The PDK used here is ASAP7 with modified .lib files: the timing, capacitance and power values were changed, while the .lef, .gds and wire RC files are unchanged. All results below are for the modified .lib, and differ from what the original PDK gives.

**src/rtl/tlp_tx_arbiter.sv**
```systemverilog
// tlp_tx_arbiter: two-requester TLP arbiter feeding one FPGA->Host pipe.
// A packet, once its SOP beat is accepted, owns the pipe until its EOP beat
// is accepted, so beats of two packets never interleave. The IDLE-state
// selection is combinational, which lets an SOP beat pass through in the
// same cycle it is presented.
// Optional per-requester packet counters are compiled in by defining the
// macro TLP_TX_ARB_STATS_EN. Without it the count ports are tied to zero.
`timescale 1ns/1ps

module tlp_tx_arbiter #(
    parameter bit PRIO0 = 1'b0   // 1: requester 0 strict priority, 0: round-robin
) (
    input  logic        pcieClk_in,
    input  logic        reset_in,
    input  logic [63:0] req0Data_in,
    input  logic        req0SOP_in,
    input  logic        req0EOP_in,
    input  logic        req0Valid_in,
    output logic        req0Ready_out,
    input  logic [63:0] req1Data_in,
    input  logic        req1SOP_in,
    input  logic        req1EOP_in,
    input  logic        req1Valid_in,
    output logic        req1Ready_out,
    output logic [63:0] txData_out,
    output logic        txSOP_out,
    output logic        txEOP_out,
    output logic        txValid_out,
    input  logic        txReady_in,
    output logic [15:0] pktCount0_out,
    output logic [15:0] pktCount1_out,
    output logic        busy_out
);

    typedef enum logic [1:0] {
        ST_IDLE = 2'd0,
        ST_OWN0 = 2'd1,
        ST_OWN1 = 2'd2
    } state_t;

    state_t r_state;
    state_t w_next_state;
    logic   r_last_grant;       // requester granted most recently
    logic   w_next_last_grant;

    logic w_elig0;
    logic w_elig1;
    logic w_sel0;
    logic w_sel1;
    logic w_sel_valid;
    logic w_sel_eop;
    logic w_accept;
    logic w_accept_eop;

    // A requester may start a packet only with a valid SOP beat.
    assign w_elig0 = req0Valid_in & req0SOP_in;
    assign w_elig1 = req1Valid_in & req1SOP_in;

    // Choose which requester is connected to the pipe this cycle.
    // NOTE: every always_comb output gets a default first, so no path leaves it unassigned and no latch is inferred.
    always_comb begin
        w_sel0 = 1'b0;
        w_sel1 = 1'b0;
        // Selection is suppressed during reset so all outputs read zero at once.
        if (!reset_in) begin
            case (r_state)
                ST_OWN0: w_sel0 = 1'b1;
                ST_OWN1: w_sel1 = 1'b1;
                default: begin
                    if (w_elig0 && w_elig1) begin
                        // Tie: fixed priority, or alternate away from the last winner.
                        if (PRIO0 || r_last_grant) begin
                            w_sel0 = 1'b1;
                        end else begin
                            w_sel1 = 1'b1;
                        end
                    end else begin
                        w_sel0 = w_elig0;
                        w_sel1 = w_elig1;
                    end
                end
            endcase
        end
    end

    assign w_sel_valid  = (w_sel0 & req0Valid_in) | (w_sel1 & req1Valid_in);
    assign w_sel_eop    = (w_sel0 & req0EOP_in)   | (w_sel1 & req1EOP_in);
    assign w_accept     = w_sel_valid & txReady_in;
    assign w_accept_eop = w_accept & w_sel_eop;

    assign txValid_out   = w_sel_valid;
    assign txSOP_out     = (w_sel0 & req0SOP_in) | (w_sel1 & req1SOP_in);
    assign txEOP_out     = w_sel_eop;
    assign txData_out    = ({64{w_sel0}} & req0Data_in) | ({64{w_sel1}} & req1Data_in);
    assign req0Ready_out = txReady_in & w_sel0;
    assign req1Ready_out = txReady_in & w_sel1;
    assign busy_out      = !reset_in && (r_state != ST_IDLE);

    // Next ownership state and last-grant tracking.
    always_comb begin
        w_next_state      = r_state;
        w_next_last_grant = r_last_grant;
        case (r_state)
            ST_IDLE: begin
                if (w_accept) begin
                    w_next_last_grant = w_sel1;
                    // A single-beat packet leaves the pipe free for the next cycle.
                    if (!w_sel_eop) begin
                        w_next_state = w_sel1 ? ST_OWN1 : ST_OWN0;
                    end
                end
            end
            ST_OWN0, ST_OWN1: begin
                if (w_accept_eop) begin
                    w_next_state = ST_IDLE;
                end
            end
            default: w_next_state = ST_IDLE;
        endcase
    end

    // State register; reset abandons any packet in flight.
    // NOTE: sequential state uses non-blocking assignments so every register samples pre-edge values.
    always_ff @(posedge pcieClk_in) begin
        if (reset_in) begin
            r_state      <= ST_IDLE;
            r_last_grant <= 1'b1;   // requester 0 wins the first tie
        end else begin
            r_state      <= w_next_state;
            r_last_grant <= w_next_last_grant;
        end
    end

`ifdef TLP_TX_ARB_STATS_EN
    logic [15:0] r_pkt_count0;
    logic [15:0] r_pkt_count1;

    // Count completed packets per requester; counters wrap naturally.
    always_ff @(posedge pcieClk_in) begin
        if (reset_in) begin
            r_pkt_count0 <= 16'd0;
            r_pkt_count1 <= 16'd0;
        end else begin
            if (w_accept_eop && w_sel0) r_pkt_count0 <= r_pkt_count0 + 16'd1;
            if (w_accept_eop && w_sel1) r_pkt_count1 <= r_pkt_count1 + 16'd1;
        end
    end

    assign pktCount0_out = r_pkt_count0;
    assign pktCount1_out = r_pkt_count1;
`else
    assign pktCount0_out = 16'd0;
    assign pktCount1_out = 16'd0;
`endif

endmodule

```
**config.mk**
```make
export PLATFORM = asap7
export DESIGN_NAME = tlp_tx_arbiter
export DESIGN_NICKNAME = d
export VERILOG_FILES = /design/src/rtl/tlp_tx_arbiter.sv
export SDC_FILE = /design/constraint.sdc
export NUM_CORES = 1
export LEC_CHECK = 0
export BC_NLDM_LIB_FILES = /design/modified/asap7sc7p5t_AO_RVT_FF_nldm_211120.lib /design/modified/asap7sc7p5t_INVBUF_RVT_FF_nldm_220122.lib /design/modified/asap7sc7p5t_OA_RVT_FF_nldm_211120.lib /design/modified/asap7sc7p5t_SIMPLE_RVT_FF_nldm_211120.lib /design/modified/asap7sc7p5t_SEQ_RVT_FF_nldm_220123.lib
export BUFFER_PORTS_ARGS = -buffer_cell BUFx2_ASAP7_75t_R
export CORE_UTILIZATION = 30
export CORNER = BC
export CTS_CLUSTER_DIAMETER = 50
export CTS_CLUSTER_SIZE = 30
export DETAILED_ROUTE_END_ITERATION = 10
export PLACE_DENSITY = 0.85
export REMOVE_ABC_BUFFERS = 1
export SYNTH_ARGS = -nofsm -noshare
export SYNTH_HDL_FRONTEND = slang
export SYNTH_SLANG_ARGS = --single-unit
```
**constraint.sdc**
```tcl
# times in ps, capacitances in fF
create_clock -name pcieClk_in -period 220 [get_ports pcieClk_in]
set_clock_uncertainty 20 [all_clocks]
set_input_delay 11 -clock pcieClk_in [delete_from_list [all_inputs] [get_ports pcieClk_in]]
set_output_delay 11 -clock pcieClk_in [all_outputs]
set_load 2 [all_outputs]
```
**asap7_excerpts/config.mk**
```make
# From asap7/config.mk (excerpt)
# A value set with ?= is a default, which the design's own settings replace.
export DONT_USE_CELLS          = *x1p*_ASAP7* *xp*_ASAP7*
export DONT_USE_CELLS          += SDF* ICG*
export PLACE_DENSITY ?= 0.60
export MIN_ROUTING_LAYER       ?= M2
export MIN_CLK_ROUTING_LAYER   ?= M4
export MAX_ROUTING_LAYER       ?= M7
```
**asap7_excerpts/tech.lef**
```lef
# From asap7/lef/asap7_tech_1x_201209.lef (excerpt)
LAYER M1
  TYPE ROUTING ;
  DIRECTION VERTICAL ;
  PITCH 0.036 ;
  WIDTH 0.018 ;
END M1
LAYER M2
  TYPE ROUTING ;
  DIRECTION HORIZONTAL ;
  WIDTH 0.018 ;
  PITCH 0.045 0.036 ;
END M2
LAYER M3
  TYPE ROUTING ;
  DIRECTION VERTICAL ;
  PITCH 0.036 ;
  WIDTH 0.018 ;
END M3
LAYER M4
  TYPE ROUTING ;
  DIRECTION HORIZONTAL ;
  PITCH 0.048 ;
  WIDTH 0.024 ;
END M4
LAYER M5
  TYPE ROUTING ;
  DIRECTION VERTICAL ;
  PITCH 0.048 ;
  WIDTH 0.024 ;
END M5
LAYER M6
  TYPE ROUTING ;
  DIRECTION HORIZONTAL ;
  PITCH 0.064 ;
  WIDTH 0.032 ;
END M6
LAYER M7
  TYPE ROUTING ;
  DIRECTION VERTICAL ;
  PITCH 0.064 ;
  WIDTH 0.032 ;
  TYPE ROUTING ;
  DIRECTION VERTICAL ;
END M7
# From asap7/lef/asap7sc7p5t_28_R_1x_220121a.lef (excerpt)
SITE asap7sc7p5t
  CLASS CORE ;
  SIZE 0.054 BY 0.270 ;
END asap7sc7p5t
```
**asap7_excerpts/setRC.tcl**
```tcl
# From asap7/setRC.tcl (excerpt)
# Resistance in kohm and capacitance in fF, per um of wire. Final timing uses extracted values instead.
set_layer_rc -layer M2 -resistance 4.62311E-02 -capacitance 1.84542E-01
set_layer_rc -layer M3 -resistance 3.63251E-02 -capacitance 1.53955E-01
set_layer_rc -layer M4 -resistance 2.03083E-02 -capacitance 1.89434E-01
set_layer_rc -layer M5 -resistance 1.93005E-02 -capacitance 1.71593E-01
set_layer_rc -layer M6 -resistance 1.18619E-02 -capacitance 1.76146E-01
set_layer_rc -layer M7 -resistance 1.25311E-02 -capacitance 1.47030E-01
set_wire_rc -signal -resistance 3.23151E-02 -capacitance 1.73323E-01
set_wire_rc -clock -resistance 5.13971E-02 -capacitance 1.44549E-01
```
**asap7_excerpts/modified/cells.lib**
```liberty
/* modified .lib: these are not the original PDK's values */
/* Excerpt of the modified library that the flow read. Cells: for some kinds of gate, the type with
   the most instances after synthesis of the first run. It also covers part of the worst setup path
   after layout of the first run. Delay tables are given for some arcs of that path, cut to the rows
   and columns near its slews and loads. Where several tables fit an arc's edges, the slowest sets
   its delay; tables that set no delay on this path are left out. The other tables are samples, cut
   to their first index points. All files have the units and conditions of the first. Other cells,
   attributes and tables are omitted. */
/* /design/modified/asap7sc7p5t_AO_RVT_FF_nldm_211120.lib (modified) */
library (asap7sc7p5t_AO_RVT_FF_nldm_211120) {
  delay_model : table_lookup;
  capacitive_load_unit (1,ff);
  leakage_power_unit : "1pW";
  time_unit : "1ps";
  voltage_unit : "1V";
  nom_voltage : 0.77;
  lu_table_template (delay_template_7x7_x1) {
    variable_1 : input_net_transition;
    variable_2 : total_output_net_capacitance;
  }
  power_lut_template (power_template_7x7_x1) {
    variable_1 : input_transition_time;
    variable_2 : total_output_net_capacitance;
  }
  cell (AO22x1_ASAP7_75t_R) {
    area : 0.13122;
    leakage_power () {
      value : 86.9719;
    }
    pin (Y) {
      direction : output;
      function : "(A1 * A2) + (B1 * B2)";
      timing () {
        related_pin : "A1";
        timing_sense : positive_unate;
        timing_type : combinational;
        cell_rise (delay_template_7x7_x1) {
          index_1 ("5, 10");
          index_2 ("0.72, 1.44, 2.88");
          values ( \
            "13.4202, 15.5662, 19.2692", \
            "14.2518, 16.395, 20.0979" \
          );
        }
      }
      internal_power () {
        related_pin : "B2";
        when : "(!A1 * !A2 * B1)";
        rise_power (power_template_7x7_x1) {
          index_1 ("5, 10");
          index_2 ("0.72, 1.44, 2.88");
          values ( \
            "0.0877137, 0.0913002, 0.0951916", \
            "0.0847376, 0.0881151, 0.0920533" \
          );
        }
      }
    }
    pin (A1) {
      direction : input;
      capacitance : 0.34455;
    }
    pin (A2) {
      direction : input;
      capacitance : 0.374407;
    }
    pin (B1) {
      direction : input;
      capacitance : 0.364773;
    }
    pin (B2) {
      direction : input;
      capacitance : 0.386887;
    }
  }
}
/* /design/modified/asap7sc7p5t_INVBUF_RVT_FF_nldm_220122.lib (modified) */
library (asap7sc7p5t_INVBUF_RVT_FF_nldm_211120) {
  lu_table_template (delay_template_7x7_x1) {
    variable_1 : input_net_transition;
    variable_2 : total_output_net_capacitance;
  }
  power_lut_template (power_template_7x7_x1) {
    variable_1 : input_transition_time;
    variable_2 : total_output_net_capacitance;
  }
  cell (BUFx2_ASAP7_75t_R) {
    area : 0.0729;
    leakage_power () {
      value : 143.515;
    }
    pin (Y) {
      direction : output;
      function : "A";
      timing () {
        related_pin : "A";
        timing_sense : positive_unate;
        timing_type : combinational;
        cell_fall (delay_template_7x7_x1) {
          index_1 ("5, 10, 20");
          index_2 ("1.44, 2.88");
          values ( \
            "11.3858, 13.2647", \
            "12.778, 14.6583", \
            "15.4348, 17.3225" \
          );
        }
      }
      internal_power () {
        related_pin : "A";
        rise_power (power_template_7x7_x1) {
          index_1 ("5, 10");
          index_2 ("1.44, 2.88, 5.76");
          values ( \
            "0.189258, 0.197895, 0.207062", \
            "0.183593, 0.191113, 0.19984" \
          );
        }
      }
    }
    pin (A) {
      direction : input;
      capacitance : 0.421241;
    }
  }
  cell (BUFx3_ASAP7_75t_R) {
    area : 0.08748;
    pin (Y) {
      direction : output;
      function : "A";
      timing () {
        related_pin : "A";
        timing_sense : positive_unate;
        timing_type : combinational;
        cell_fall (delay_template_7x7_x1) {
          index_1 ("20, 40, 80");
          index_2 ("11.52, 23.04");
          values ( \
            "22.1071, 29.8273", \
            "26.2953, 34.0522", \
            "32.1446, 39.9611" \
          );
        }
      }
    }
    pin (A) {
      direction : input;
      capacitance : 0.506264;
    }
  }
  cell (INVx1_ASAP7_75t_R) {
    area : 0.04374;
    leakage_power () {
      value : 68.8202;
    }
    pin (Y) {
      direction : output;
      function : "!A";
    }
    pin (A) {
      direction : input;
      capacitance : 0.55381;
    }
  }
  cell (INVx2_ASAP7_75t_R) {
    area : 0.05832;
    pin (Y) {
      direction : output;
      function : "!A";
      timing () {
        related_pin : "A";
        timing_sense : negative_unate;
        timing_type : combinational;
        cell_rise (delay_template_7x7_x1) {
          index_1 ("10, 20, 40");
          index_2 ("2.88, 5.76");
          values ( \
            "9.89395, 14.3033", \
            "13.065, 18.3731", \
            "17.3433, 24.5457" \
          );
        }
      }
    }
    pin (A) {
      direction : input;
      capacitance : 1.06956;
    }
  }
}
/* /design/modified/asap7sc7p5t_OA_RVT_FF_nldm_211120.lib (modified) */
library (asap7sc7p5t_OA_RVT_FF_nldm_211120) {
  lu_table_template (delay_template_7x7_x1) {
    variable_1 : input_net_transition;
    variable_2 : total_output_net_capacitance;
  }
  cell (OA221x2_ASAP7_75t_R) {
    area : 0.23328;
    leakage_power () {
      value : 169.577;
    }
    pin (Y) {
      direction : output;
      function : "(A1 * B1 * C) + (A1 * B2 * C) + (A2 * B1 * C) + (A2 * B2 * C)";
      timing () {
        related_pin : "A1";
        timing_sense : positive_unate;
        timing_type : combinational;
        cell_rise (delay_template_7x7_x1) {
          index_1 ("5, 10");
          index_2 ("1.44, 2.88, 5.76");
          values ( \
            "23.3468, 27.0392, 33.3202", \
            "24.5305, 28.2204, 34.5084" \
          );
        }
      }
    }
    pin (A1) {
      direction : input;
      capacitance : 0.952177;
    }
    pin (A2) {
      direction : input;
      capacitance : 1.01476;
    }
    pin (B1) {
      direction : input;
      capacitance : 0.933298;
    }
    pin (B2) {
      direction : input;
      capacitance : 0.99889;
    }
    pin (C) {
      direction : input;
      capacitance : 0.975743;
    }
  }
}
/* /design/modified/asap7sc7p5t_SIMPLE_RVT_FF_nldm_211120.lib (modified) */
library (asap7sc7p5t_SIMPLE_RVT_FF_nldm_250407) {
  lu_table_template (delay_template_7x7) {
    variable_1 : input_net_transition;
    variable_2 : total_output_net_capacitance;
  }
  cell (AND2x2_ASAP7_75t_R) {
    area : 0.08748;
    cell_leakage_power : 160.846;
    leakage_power () {
      value : 160.846;
    }
    pin (Y) {
      direction : output;
      function : "(A * B)";
      timing () {
        related_pin : "B";
        timing_sense : positive_unate;
        timing_type : combinational;
        cell_fall (delay_template_7x7) {
          index_1 ("20, 40, 80");
          index_2 ("1.44, 2.88, 5.76");
          values ( \
            "26.8405, 30.0267, 35.5189", \
            "33.7188, 37.1065, 42.7374", \
            "43.4434, 47.094, 53.0183" \
          );
        }
      }
    }
    pin (A) {
      direction : input;
      capacitance : 0.565527;
    }
    pin (B) {
      direction : input;
      capacitance : 0.577011;
    }
  }
  cell (MAJx2_ASAP7_75t_R) {
    area : 0.13122;
    cell_leakage_power : 281.976;
    leakage_power () {
      value : 281.976;
    }
    pin (Y) {
      direction : output;
      function : "(A * B) + (A * C) + (B * C)";
      timing () {
        related_pin : "A";
        timing_sense : positive_unate;
        timing_type : combinational;
        when : "(!B * C)";
        cell_rise (delay_template_7x7) {
          index_1 ("10, 20");
          index_2 ("2.88, 5.76");
          values ( \
            "16.8383, 20.4195", \
            "19.164, 22.7369" \
          );
        }
      }
    }
    pin (A) {
      direction : input;
      capacitance : 0.660089;
    }
    pin (B) {
      direction : input;
      capacitance : 1.2507;
    }
    pin (C) {
      direction : input;
      capacitance : 1.07706;
    }
  }
  cell (NAND2x1_ASAP7_75t_R) {
    area : 0.08748;
    cell_leakage_power : 156.269;
    leakage_power () {
      value : 156.269;
    }
    pin (Y) {
      direction : output;
      function : "(!A) + (!B)";
      timing () {
        related_pin : "A";
        timing_sense : negative_unate;
        timing_type : combinational;
        cell_rise (delay_template_7x7) {
          index_1 ("5, 10");
          index_2 ("0.72, 1.44, 2.88");
          values ( \
            "8.99573, 11.3184, 15.8332", \
            "10.897, 13.2335, 17.7791" \
          );
        }
      }
    }
    pin (A) {
      direction : input;
      capacitance : 0.992662;
    }
    pin (B) {
      direction : input;
      capacitance : 0.994106;
    }
  }
  cell (NOR3x2_ASAP7_75t_R) {
    area : 0.2916;
    cell_leakage_power : 131.884;
    leakage_power () {
      value : 131.884;
    }
    pin (Y) {
      direction : output;
      function : "(!A * !B * !C)";
      timing () {
        related_pin : "C";
        timing_sense : negative_unate;
        timing_type : combinational;
        cell_fall (delay_template_7x7) {
          index_1 ("10, 20");
          index_2 ("2.88, 5.76");
          values ( \
            "15.4633, 19.8166", \
            "19.1517, 23.5588" \
          );
        }
      }
    }
    pin (A) {
      direction : input;
      capacitance : 2.58142;
    }
    pin (B) {
      direction : input;
      capacitance : 2.52354;
    }
    pin (C) {
      direction : input;
      capacitance : 2.34237;
    }
  }
  cell (OR4x1_ASAP7_75t_R) {
    area : 0.10206;
    cell_leakage_power : 83.3139;
    leakage_power () {
      value : 83.3139;
    }
    pin (Y) {
      direction : output;
      function : "(A) + (B) + (C) + (D)";
      timing () {
        related_pin : "A";
        timing_sense : positive_unate;
        timing_type : combinational;
        cell_rise (delay_template_7x7) {
          index_1 ("5, 10, 20");
          index_2 ("0.72, 1.44, 2.88");
          values ( \
            "7.55183, 9.11107, 12.0353", \
            "8.63085, 10.192, 13.1248", \
            "10.1182, 11.7105, 14.6683" \
          );
        }
      }
    }
    pin (A) {
      direction : input;
      capacitance : 0.696346;
    }
    pin (B) {
      direction : input;
      capacitance : 0.650464;
    }
    pin (C) {
      direction : input;
      capacitance : 0.649074;
    }
    pin (D) {
      direction : input;
      capacitance : 0.66827;
    }
  }
  cell (TIELOx1_ASAP7_75t_R) {
    area : 0.04374;
    cell_leakage_power : 3.00856;
    leakage_power () {
      value : 3.00856;
    }
    pin (L) {
      direction : output;
      function : "0";
    }
  }
}
/* /design/modified/asap7sc7p5t_SEQ_RVT_FF_nldm_220123.lib (modified) */
library (asap7sc7p5t_SEQ_RVT_FF_nldm_220123) {
  lu_table_template (delay_template_7x7) {
    variable_1 : input_net_transition;
    variable_2 : total_output_net_capacitance;
  }
  power_lut_template (passive_power_template_7x1) {
    variable_1 : input_transition_time;
  }
  cell (DFFHQNx1_ASAP7_75t_R) {
    area : 0.2916;
    leakage_power () {
      value : 165.768;
    }
    pin (QN) {
      direction : output;
      function : "IQN";
    }
    pin (CLK) {
      direction : input;
      capacitance : 0.50113;
      internal_power () {
        when : "(!D * !QN)";
        fall_power (passive_power_template_7x1) {
          index_1 ("5, 10");
          values ( \
            "0.642345, 0.63716" \
          );
        }
      }
    }
    pin (D) {
      direction : input;
      capacitance : 0.596496;
    }
    ff (IQN,IQNN) {
      clocked_on : "CLK";
      next_state : "!D";
    }
  }
  cell (DFFHQNx2_ASAP7_75t_R) {
    area : 0.30618;
    pin (QN) {
      direction : output;
      function : "IQN";
      timing () {
        related_pin : "CLK";
        timing_sense : non_unate;
        timing_type : rising_edge;
        cell_fall (delay_template_7x7) {
          index_1 ("5, 10");
          index_2 ("2.88, 5.76");
          values ( \
            "40.0349, 45.9699", \
            "41.4389, 47.3757" \
          );
        }
      }
    }
    pin (CLK) {
      direction : input;
      capacitance : 0.501081;
    }
    pin (D) {
      direction : input;
      capacitance : 0.596691;
    }
    ff (IQN,IQNN) {
      clocked_on : "CLK";
      next_state : "!D";
    }
  }
}
```
(results with the modified .lib)
* Use of the excerpt's cells after synthesis of the first run
Cells by type:
- AO22x1 | count 65, total area 8.529 um^2
- BUFx2 | count 47, total area 3.426 um^2
- AND2x2 | count 8, total area 0.700 um^2
- NAND2x1 | count 6, total area 0.525 um^2
- INVx1 | count 4, total area 0.175 um^2
- DFFHQNx1 | count 3, total area 0.875 um^2
- OA221x2 | count 2, total area 0.467 um^2
- INVx2 | count 2, total area 0.117 um^2
- NOR3x2 | count 1, total area 0.292 um^2
- MAJx2 | count 1, total area 0.131 um^2
- OR4x1 | count 1, total area 0.102 um^2
- BUFx3 | count 1, total area 0.087 um^2
- TIELOx1 | count 1, total area 0.044 um^2
- types not in the excerpt (11) | count 14, total area 1.779 um^2
- all cells | count 156, total area 17.248 um^2

* Slew, load and delay along the final worst setup path of the first run
Loads are pin plus wire capacitance. Wire resistance can move a delay away from a plain table lookup.
Launch: kind register to output, clock arrival at the launching flip-flop 21.0 ps
Arc by arc:
- DFFHQNx2 | timing arc CLK->QN, transitions rise->fall, wire delay to the input 0.0 ps, slew at the input 6.4 ps, fanout 6, load 4.79 fF, arc delay 44.1 ps
- INVx2 | timing arc A->Y, transitions fall->rise, wire delay to the input 0.3 ps, slew at the input 25.1 ps, fanout 3, load 2.99 fF, arc delay 14.3 ps
- MAJx2 | timing arc A->Y, transitions rise->rise, wire delay to the input 0.2 ps, slew at the input 17.5 ps, fanout 3, load 3.94 fF, arc delay 19.7 ps
- NOR3x2 | timing arc C->Y, transitions rise->fall, wire delay to the input 0.4 ps, slew at the input 13.7 ps, fanout 4, load 3.00 fF, arc delay 17.0 ps
- BUFx3 | timing arc A->Y, transitions fall->fall, wire delay to the input 0.2 ps, slew at the input 22.9 ps, fanout 30, load 14.45 fF, arc delay 22.6 ps
- AND2x2 | timing arc B->Y, transitions fall->fall, wire delay to the input 0.3 ps, slew at the input 25.9 ps, fanout 1, load 0.53 fF, arc delay 26.8 ps
- BUFx2 | timing arc A->Y, transitions fall->fall, wire delay to the input 0.0 ps, slew at the input 7.8 ps, fanout 1, load 2.36 fF, arc delay 13.3 ps
At the end point: arrival 180.4 ps, data required time 189.0 ps, path slack 8.6 ps

(results with the modified .lib)
==> metrics.yaml, run 1 <==
sta:
  maxSlewViolCount: 0
  hold_viol_final: 0
  layout_worst_path_cycle_share: 0.9608
  rsz0062_at_grt: "false"
  timing.slew.headroom: 0.8722
  worst_pin_slew_ps: 40.89
  fin_crit_ps: 211.4
  tns_ps: 0
  max_freq_mhz: 4731
  fin_ws_ps: 8.623
  whs_ps: 0.7577
  setup_viol: 0
floorplan:
  initial_core_util: 0.3152
  die_h_um: 9.582
  die_x_um: 9.582
  ios: 239
  rows: 27
  die_area_um2: 91.81
  core-area_um2: 54.72
pwr:
  power_density_nw_per_um2: 5729
  p_clk_frac: 0.178
  p_comb_frac: 0.716
  p_int_mw: 0.1105
  switchingPower_mw: 0.07516
  leakage_nw: 27.20
  swShare: 0.4048
  seqPwrFrac: 0.106
  peakVddDrop_v: 0.0009410
cells_and_area:
  nNetsFinal: 492
  syn_to_final_growth_pct: 87.91
  multi_input_area_um2: 12.38
  num_antenna_cells: 0
  seqCellArea_um2: 0.8894
  fillers: 317
  drive_above_1_share: 0.6582
  final_area_um2: 32.41
  final_cells: 408
worst_setup_path:
  worstSetupPathType: "register to output port"
  path_max_fanout: 30
  startpoint_type: "register"
  crit_family: "buffers and inverters"
  crit_required_ps: 189
  crit_buf_inv: 3
  critPathSlowestCell: "DFFHQNx2"
  max_stage_delay_ps: 44
  worst_r2r_endpoint: "r_state[1]$_SDFFE_PP0P_"
  worstPathCellList: "INVx2 -> MAJx2 -> NOR3x2 -> BUFx3 -> AND2x2 -> BUFx2"
  r2r_cells: 5
  cp-end-kind: "output port"
  r2r_slack_ps: 23
  arrival_ps: 180
  timing.rr.start: "r_state[0]$_SDFFE_PP0P_"
routing:
  viasPerCell: 5.944
  dr.first_iter.drc_count: 41
  finalWirelength_um: 801
  via_count: 2425
  route.m3.wl_um: 319
  firstDrtPassIters: 2
  wl_m4_um: 182
  wl_m2_um: 193
  postRouteAntennaNets: 0
  drc: 0
  routedWlPerCell_um: 1.963
clock_network:
  htree_levels: 1
  tritoncts: "done"
  postCtsHoldBufs: 0
  cts-root-buf: "BUFx2"
  insertion_delay_ps: 21
  cts.clk_slew.worst_paths_ps: 6
  clockBufferDepth: 2
  cts_inserted_buffers: 3
  cts_sinks: 3
logic_synthesis:
  synth_cell_types: 24
  synth_seq_area_share: 0.05072
  synth_area_um2: 17.25
  synth_ff_type: "DFFHQNx1"
  async_flop_share: 0
  synthCells: 156
  ys_warn_count: 1
  avgSynthCellArea_um2: 0.1106
  ys_ff_latch: 3
global_routing:
  m3_usage: 0.1871
  grt_pass1_wl_um: 1163
  grt_max_degree: 37
  m4_usage: 0.1022
  track_usage: 0.1009
  grt_pass1_vias: 2582
  overflow: 0
  use_m2: 0.1449
  grt.busiest_layer: "M3"
worst_hold_path:
  min_path_cells: 4
  min_to: "r_last_grant$_SDFFE_PP1P_"
  min_path_type: "input port to register"
  worstHoldStart: "txReady_in"
flow_run:
  drv_cap: 0
place:
  portBuffers: 206
  place_inst: 404
  gp_congestion: 0.6076
  dpl_cell_area_um2: 32.06
  dp_hpwl_um: 743
  dpl_worst_slack_ps: 19.14
run_status:
  status: "complete, no violations"
## layout by cell type, fill, tap and decap left out, types with 2 or more instances in the layout
cell type	netlist	routed
TIELOx1	1	32
AND2x2	8	8
AO21x1	2	2
OA221x2	2	2
INVx1	4	4
NAND2x1	6	6
DFFHQNx1	3	2
BUFx3	1	6
BUFx2	47	209
AO22x1	65	65
INVx2	2	2
AOI21x1	3	3
## repair_timing
action	in CTS	in global routing
gates resized for setup	0	2
endpoints found under the setup margin	0	9
setup buffers	0	0
## flip-flops by register name (all words and copies together), names as in the netlist
register / flops
r_state: 2
r_last_grant: 1
## Yosys cell counts (2+ instances only)
cell type / count / area [um^2]
NAND2x1: 6 / 0.5249
OA221x2: 2 / 0.4666
AO22x1: 65 / 8.529
AO21x1: 2 / 0.1750
INVx1: 4 / 0.1750
DFFHQNx1: 3 / 0.8748
BUFx2: 47 / 3.426
AND2x2: 8 / 0.6998
INVx2: 2 / 0.1166
AOI21x1: 3 / 0.3499
## per-stage QoR
| step | utilization | total power [mW] |
|---|---|---|
| finish | 0.5923 | 0.1857 |
| global route | 0.5923 | 0.1946 |
| detailed placement | 0.5859 | 0.1528 |
| CTS | 0.5915 | 0.1859 |
| global placement | 0.5859 | 0.1512 |
| floorplan | - | 0.07563 |
## power groups by stage
stage	registers [mW]	logic, mW	clock network, mW
global route	0.0196	0.140	0.0352
floorplan	0.0200	0.0556	0
CTS	0.0196	0.133	0.0333
global placement	0.0199	0.131	0
detailed placement	0.0199	0.133	0
finish	0.0196	0.133	0.0331
## routing by layer
metal | share of wire | vias to the layer above
M6 | 0 | 2
M7 | 0 | -
M5 | 0.13 | 2
M1 | - | 935
M4 | 0.23 | 118
M2 | 0.24 | 1085
M3 | 0.40 | 283
## worst max path at each step
| stage | from | endpoint | slack [ps] | cells after the start |
|---|---|---|---|---|
| final | r_state[0]$_SDFFE_PP0P_ | req1Ready_out | 9 | 6 |
| after global placement | r_state[0]$_SDFFE_PP0P_ | r_state[1]$_SDFFE_PP0P_ | 23 | 5 |
| after global routing | r_state[0]$_SDFFE_PP0P_ | req1Ready_out | 1 | 6 |
| after detailed placement | r_state[0]$_SDFFE_PP0P_ | r_state[1]$_SDFFE_PP0P_ | 19 | 5 |
| after CTS | r_state[0]$_SDFFE_PP0P_ | req1Ready_out | 7 | 6 |
| after floorplan | r_state[1]$_SDFFE_PP0P_ | r_state[1]$_SDFFE_PP0P_ | -45 | 5 |
## cell type report
class	instances	area share
tap	54	0.04858
clock buffer	4	0.009447
multi-input combinational	97	0.3819
timing repair buffer	212	0.4804
sequential	3	0.02744
inverter	6	0.008997
tie	32	0.04318
## logic make-up after synthesis
group / after synthesis / synth area share
flops: 3 / 0.05072
other cells: 1 / 0.002536
simple gates: 19 / 0.1107
compound gates: 77 / 0.5993
fa+ha+maj: 1 / 0.007608
buf+inv: 55 / 0.2291
## tightest hold or removal path: cells and delay by family
| family | cells | cell delay (ps) |
|---|---|---|
| buffers and inverters | 2 | 21 |
| AOI/OAI and AO/OA | 2 | 19 |
No activity file was read; power rests on OpenSTA's default activity.
==> inputs of run 2 (changes only) <==
--- a/config.mk
+++ b/config.mk
@@ -12,8 +12,10 @@
 export CTS_CLUSTER_DIAMETER = 50
 export CTS_CLUSTER_SIZE = 30
 export DETAILED_ROUTE_END_ITERATION = 10
+export GPL_TIMING_DRIVEN = 0
 export PLACE_DENSITY = 0.85
 export REMOVE_ABC_BUFFERS = 1
+export SETUP_SLACK_MARGIN = 10.0
 export SYNTH_ARGS = -nofsm -noshare
 export SYNTH_HDL_FRONTEND = slang
 export SYNTH_SLANG_ARGS = --single-unit
(results with the modified .lib)
==> run 2 against run 1 <==
  * Clock power shrank 4%
  * Cell area grew 5.4%
  * Sequential power is essentially flat
  * Critical endpoint is now txData_out[13]
  * Wire length grew 4.7%
  * Setup slack gained 7.3 ps
  * Flip-flop and latch count is the same
  * First-iteration DRC count grew 29%
  * Total power grew 4.6%
  * Global-route usage grew 0.54 points
==> metrics.yaml, run 2 (synthesized netlist as in run 1, its figures left out) <==
cells_and_area:
  seqCellArea_um2: 0.9040  # +1.6%
  fin_util: 0.6240  # +0.03171
  reg_top3: "r_state (2), r_last_grant (1)"
  top_register: "r_state"
  drive_above_1_share: 0.6676  # +0.009398
  syn_to_final_growth_pct: 97.97
  layout_common_cells: "BUFx2, AO22x1, TIELOx1"
  multi_input_area_um2: 13.40  # +8.2%
  fillers: 292  # -7.9%
  layout.cells.most_common: "BUFx2"
  num_antenna_cells: 0  # unchanged
  largest_reg_flops: 2  # unchanged
  final_area_um2: 34.15  # +5.4%
  nNetsFinal: 499  # +1.4%
sta:
  maxSlewViolCount: 0  # unchanged
  timing.slew.headroom: 0.8540  # -0.01821
  whs_ps: 1.364  # +0.6062 ps
  fin_crit_ps: 204.1  # -7.324 ps
  worst_pin_slew_ps: 46.72  # +5.829 ps
  layout_worst_path_cycle_share: 0.9275  # -0.03329
  hold_viol_final: 0  # unchanged
  max_freq_mhz: 4901  # +3.6%
  rsz0062_at_grt: "false"
  setup_viol: 0  # unchanged
pwr:
  peakVddDrop_v: 0.001359  # +44%
  swShare: 0.4081  # +0.003344
  p_comb_frac: 0.735  # +0.019
  switchingPower_mw: 0.07927  # +5.5%
  seqPwrFrac: 0.101  # -0.005
  power_density_nw_per_um2: 5688  # -0.71%
  p_clk_frac: 0.163  # -0.015
  leakage_nw: 29.30  # +7.7%
  p_int_mw: 0.1149  # +4.0%
place:
  gp_congestion: 0.6044  # -0.53%
  dpl_cell_area_um2: 31.86  # -0.64%
  portBuffers: 206  # unchanged
  dp_hpwl_um: 703.4  # -5.3%
worst_setup_path:
  r2r_cells: 6  # +1
  path_max_fanout: 37  # +23%
  r2r_slack_ps: 22  # about the same
  worstSetupPathType: "register to output port"
  timing.rr.start: "r_state[1]$_SDFFE_PP0P_"
  arrival_ps: 173  # -7 ps
  worst_r2r_endpoint: "r_state[0]$_SDFFE_PP0P_"
  startpoint_type: "register"
  cp-end-kind: "output port"
  crit_required_ps: 189  # about the same
floorplan:
  die_h_um: 9.582  # unchanged
  core-area_um2: 54.72  # unchanged
  die_area_um2: 91.81  # unchanged
  initial_core_util: 0.3152  # unchanged
  ios: 239  # unchanged
  die_x_um: 9.582  # unchanged
  rows: 27  # unchanged
routing:
  firstDrtPassIters: 4  # +2
  viasPerCell: 6.010  # +1.1%
  wl_m2_um: 206  # +6.7%
  finalWirelength_um: 839  # +4.7%
  drc: 0  # unchanged
  wl_m4_um: 200  # +9.9%
  route.m3.wl_um: 317  # -0.63%
  via_count: 2494  # +2.8%
  routedWlPerCell_um: 2.022  # +3.0%
  dr.first_iter.drc_count: 53  # +29%
  postRouteAntennaNets: 0  # unchanged
clock_network:
  cts_sinks: 3  # unchanged
  cts.clk_slew.worst_paths_ps: 6  # about the same
  clockBufferDepth: 2  # unchanged
  tritoncts: "done"
  insertion_delay_ps: 20  # about the same
  cts-root-buf: "BUFx2"
  cts_inserted_buffers: 3  # unchanged
  htree_levels: 1  # unchanged
worst_hold_path:
  min_to: "r_last_grant$_SDFFE_PP1P_"
  worstHoldStart: "txReady_in"
  min_path_cells: 4  # unchanged
  min_path_type: "input port to register"
run_status:
  status: "complete, no violations"
global_routing:
  m3_usage: 0.1934  # +0.006318
  grt.busiest_layer: "M3"
  grt_max_degree: 38  # +2.7%
  use_m2: 0.1683  # +0.02335
  m4_usage: 0.09900  # -0.003193
  overflow: 0  # unchanged
  grt_pass1_vias: 2597  # +0.58%
  track_usage: 0.1063  # +0.005388
  grt_pass1_wl_um: 1224  # +5.2%
flow_run:
  drv_cap: 0  # unchanged
==> run 2: critical path, cell delays in order, from the launching register on <==
cell,delay (ps)
DFFHQNx2,43
INVx2,11
AO221x2,27
AOI21x1,14
BUFx16f,17
AO22x1,18
BUFx2,13
==> run 2: per-stage QoR <==
stage                     power (mW)  instances  worst slack (ps)  setup TNS (ps)
after floorplan              0.07563        138            -44.66          -64.12
after global placement        0.1501        398            -68.45           -1465
after detailed placement      0.1527        399            -71.38          -615.1
after CTS                     0.1940        414             10.75               0
after global routing          0.2033        415             9.260               0
final                         0.1942        415             15.95               0
==> run 2: metal layers <==
layer | vias up | part of all wire
M1 | 954 | -
M6 | 2 | 0
M5 | 2 | 0.14
M3 | 306 | 0.38
M2 | 1114 | 0.25
M7 | - | 0
M4 | 116 | 0.24
==> run 2: what timing repair did <==
action,in CTS,in global routing
cloned,4,0
resized for setup,5,4
setup endpoints to repair,70,51
setup buffers,7,1
hold buffers,0,0
pin swaps,5,0
==> run 2: power by group through the flow <==
stage / clock [mW] / sequential (mW) / combinational [mW]
CTS: 0.0320 / 0.0197 / 0.142
floorplan: 0 / 0.0200 / 0.0556
detailed placement: 0 / 0.0201 / 0.133
global placement: 0 / 0.0201 / 0.130
global route: 0.0336 / 0.0197 / 0.150
finish: 0.0317 / 0.0197 / 0.143
==> run 2: worst max path at each step <==
stage / end / slack (ps) / start / cells past startpoint
finish: txData_out[13] / 16 / r_state[1]$_SDFFE_PP0P_ / 6
global route: txEOP_out / 9 / r_state[1]$_SDFFE_PP0P_ / 7
CTS: txEOP_out / 11 / r_state[1]$_SDFFE_PP0P_ / 7
detailed placement: r_state[1]$_SDFFE_PP0P_ / -71 / r_state[1]$_SDFFE_PP0P_ / 5
global placement: r_state[1]$_SDFFE_PP0P_ / -68 / r_state[1]$_SDFFE_PP0P_ / 5
floorplan: r_state[1]$_SDFFE_PP0P_ / -45 / r_state[1]$_SDFFE_PP0P_ / 5
==> run 2: area by class of cell <==
| type | instances | area share |
|---|---|---|
| clock buffers | 4 | 0.008967 |
| flip-flops and latches | 3 | 0.02647 |
| repair buffers | 215 | 0.4765 |
| inverters | 6 | 0.008540 |
| multi-input cells | 101 | 0.3924 |
| well taps | 54 | 0.04611 |
| tie cells | 32 | 0.04099 |
==> inputs of run 3 (changes only) <==
--- a/config.mk
+++ b/config.mk
@@ -7,6 +7,7 @@
 export LEC_CHECK = 0
 export BC_NLDM_LIB_FILES = /design/modified/asap7sc7p5t_AO_RVT_FF_nldm_211120.lib /design/modified/asap7sc7p5t_INVBUF_RVT_FF_nldm_220122.lib /design/modified/asap7sc7p5t_OA_RVT_FF_nldm_211120.lib /design/modified/asap7sc7p5t_SIMPLE_RVT_FF_nldm_211120.lib /design/modified/asap7sc7p5t_SEQ_RVT_FF_nldm_220123.lib
 export BUFFER_PORTS_ARGS = -buffer_cell BUFx2_ASAP7_75t_R
+export CORE_ASPECT_RATIO = 2
 export CORE_UTILIZATION = 30
 export CORNER = BC
 export CTS_CLUSTER_DIAMETER = 50
(results with the modified .lib)
==> run 3 against run 2 <==
  * Register-to-register slack lost 9.8 ps
  * Critical path type is now register to register
  * Largest power group unchanged
  * Non-clock buffer count grew 7
  * First-iteration DRC count shrank 53%
  * Worst hold slack gained 0.88 ps
  * Flip-flop and latch count is the same
  * Utilization grew 1.4 points
  * Sequential share of layout area shrank 0.11 points
==> metrics.yaml, run 3 (synthesized netlist as in run 1, its figures left out) <==
run_status:
  status: "complete, no violations"
worst_setup_path:
  r2r_slack_ps: 12  # -10 ps
  crit_family: "compound AO/OA/AOI/OAI gates"
  timing.rr.start: "r_state[1]$_SDFFE_PP0P_"
  cp-end-kind: "register"
  critPathMostFrequentCell: "BUFx3"
  arrival_ps: 203  # +30 ps
  worst_r2r_endpoint: "r_state[1]$_SDFFE_PP0P_"
  endpoint: "r_state[1]$_SDFFE_PP0P_"
  worstPathCellList: "BUFx3 -> MAJx3 -> BUFx6f -> BUFx3 -> OR4x1 -> AO21x1 -> OA221x2"
  crit_required_ps: 215  # +26 ps
  startpoint: "r_state[1]$_SDFFE_PP0P_"
  crit_buf_inv: 3  # unchanged
  max_stage_delay_ps: 43  # about the same
  startpoint_type: "register"
  path_max_fanout: 4  # -89%
  critPathSlowestCell: "DFFHQNx2"
  r2r_cells: 7  # +1
  crit_cells: 7  # +1
  worstSetupPathType: "register to register"
floorplan:
  core-area_um2: 55.72  # +1.8%
  rows: 39  # +44%
  die_area_um2: 93.65  # +2.0%
  initial_core_util: 0.3095  # -0.005690
  ios: 239  # unchanged
  die_h_um: 12.72  # +33%
  die_x_um: 7.361  # -23%
routing:
  postRouteAntennaNets: 0  # unchanged
  wl_m2_um: 202  # -1.9%
  drc: 0  # unchanged
  routedWlPerCell_um: 1.955  # -3.3%
  top_layer: "M5"
  route.m3.wl_um: 377  # +19%
  via_count: 2571  # +3.1%
  dr.first_iter.drc_count: 25  # -53%
  viasPerCell: 5.765  # -4.1%
  firstDrtPassIters: 3  # -1
  wl_m4_um: 166  # -17%
  finalWirelength_um: 872  # +3.9%
pwr:
  peakVddDrop_v: 0.002620  # +93%
  leakage_nw: 30.93  # +5.6%
  power_density_nw_per_um2: 5581  # -1.9%
  total_power_mw: 0.1986  # +2.2%
clock_network:
  postCtsHoldBufs: 0  # unchanged
  cts-root-buf: "BUFx2"
  clockBufferDepth: 2  # unchanged
  htree_levels: 1  # unchanged
  tritoncts: "done"
  insertion_delay_ps: 20  # about the same
  cts.clk_slew.worst_paths_ps: 6  # about the same
  cts_sinks: 3  # unchanged
  cts_inserted_buffers: 3  # unchanged
cells_and_area:
  largest_reg_flops: 2  # unchanged
  num_antenna_cells: 0  # unchanged
  layout.cells.most_common: "BUFx2"
  reg_top3: "r_state (2), r_last_grant (1)"
  nNetsFinal: 506  # +1.4%
  drive_above_1_share: 0.6712  # +0.003606
  top_register: "r_state"
  layout_common_cells: "BUFx2, AO22x1, TIELOx1"
  syn_to_final_growth_pct: 106.3
global_routing:
  track_usage: 0.1089  # +0.002612
  overflow: 0  # unchanged
  grt_max_degree: 44  # +16%
  grt_pass1_vias: 2785  # +7.2%
  grt_pass1_wl_um: 1267  # +3.5%
sta:
  hold_viol_final: 0  # unchanged
  setup_viol: 0  # unchanged
  fin_crit_ps: 207.9  # +3.866 ps
  maxSlewViolCount: 0  # unchanged
  worst_pin_slew_ps: 46.82  # +0.1019 ps
  fin_ws_ps: 12.08  # -3.866 ps
  rsz0062_at_grt: "false"
  timing.slew.headroom: 0.8537  # about the same
  max_freq_mhz: 4810  # -1.9%
  layout_worst_path_cycle_share: 0.9451  # +0.01757
place:
  dpl_worst_slack_ps: -74.60  # -3.217 ps
  gp_congestion: 0.5806  # -3.9%
  dp_hpwl_um: 709.2  # +0.82%
  portBuffers: 206  # unchanged
flow_run:
  drv_cap: 0  # unchanged
worst_hold_path:
  min_path_type: "input port to register"
  min_path_cells: 4  # unchanged
run 3: changes by cell type in the layout (fill, tap and decap cells not counted):
cell / previous run / this run
BUFx3: 5 / 10
BUFx6f: 4 / 6
AO221x1: 0 / 1
AO221x2: 1 / 0
INVx2: 2 / 1
INVx3: 0 / 1
run 3: per-stage QoR:
step	utilization	setup TNS, ps	instances	cell area, um^2	hold WS [ps]
2_1_floorplan	-	-64.12	138	14.94	5.171
3_3_place_gp	0.5785	-1605	422	32.24	22.12
3_5_place_dp	0.5842	-674.6	423	32.56	22.81
4_1_cts	0.6366	0	445	35.47	0.7724
5_1_grt	0.6384	0	446	35.58	1.770
6_report	0.6384	0	446	35.58	2.240
run 3: cell type report:
| class | count | area [um^2] |
|---|---|---|
| Fill cell | 316 | 20.15 |
| Tie cell | 32 | 1.400 |
| Multi-Input combinational cell | 101 | 13.38 |
| Tap cell | 78 | 2.274 |
| Inverter | 6 | 0.3062 |
| Clock buffer | 4 | 0.3062 |
| Timing Repair Buffer | 222 | 17.00 |
| Sequential cell | 3 | 0.9040 |
run 3: report_power, final:
group          switching [mW]  total, mW  internal [mW]  leakage, nW
logic                  0.0705      0.147         0.0768         30.0
registers            0.000540     0.0197         0.0191        0.599
clock network         0.00937     0.0316         0.0222        0.323
run 3: metal layers:
metal | GRT usage | vias to the layer above
M7 | 0 | -
M6 | 0 | 0
M5 | 0.08722 | 0
M4 | 0.09935 | 135
M3 | 0.1985 | 292
M2 | 0.1589 | 1175
M1 | - | 969
run 3: timing repair:
item,4_1_cts,5_1_grt
cloned,4,0
setup endpoints to repair,70,12
pin swaps,5,6
setup buffers,14,1
gates resized for setup,6,1
run 3: how the worst min path moves through the flow:
stage | from | end | slack (ps)
after floorplan | txReady_in | r_last_grant$_SDFFE_PP1P_ | 5
after global placement | txReady_in | r_last_grant$_SDFFE_PP1P_ | 22
after detailed placement | txReady_in | r_last_grant$_SDFFE_PP1P_ | 23
after CTS | txReady_in | r_last_grant$_SDFFE_PP1P_ | 0.8
after global routing | txReady_in | r_last_grant$_SDFFE_PP1P_ | 2
final | txReady_in | r_last_grant$_SDFFE_PP1P_ | 2
run 3: tightest hold or removal path, delay by kind of cell:
family          cells  cell delay, ps
compound gates      2              19
buf+inv             2              21
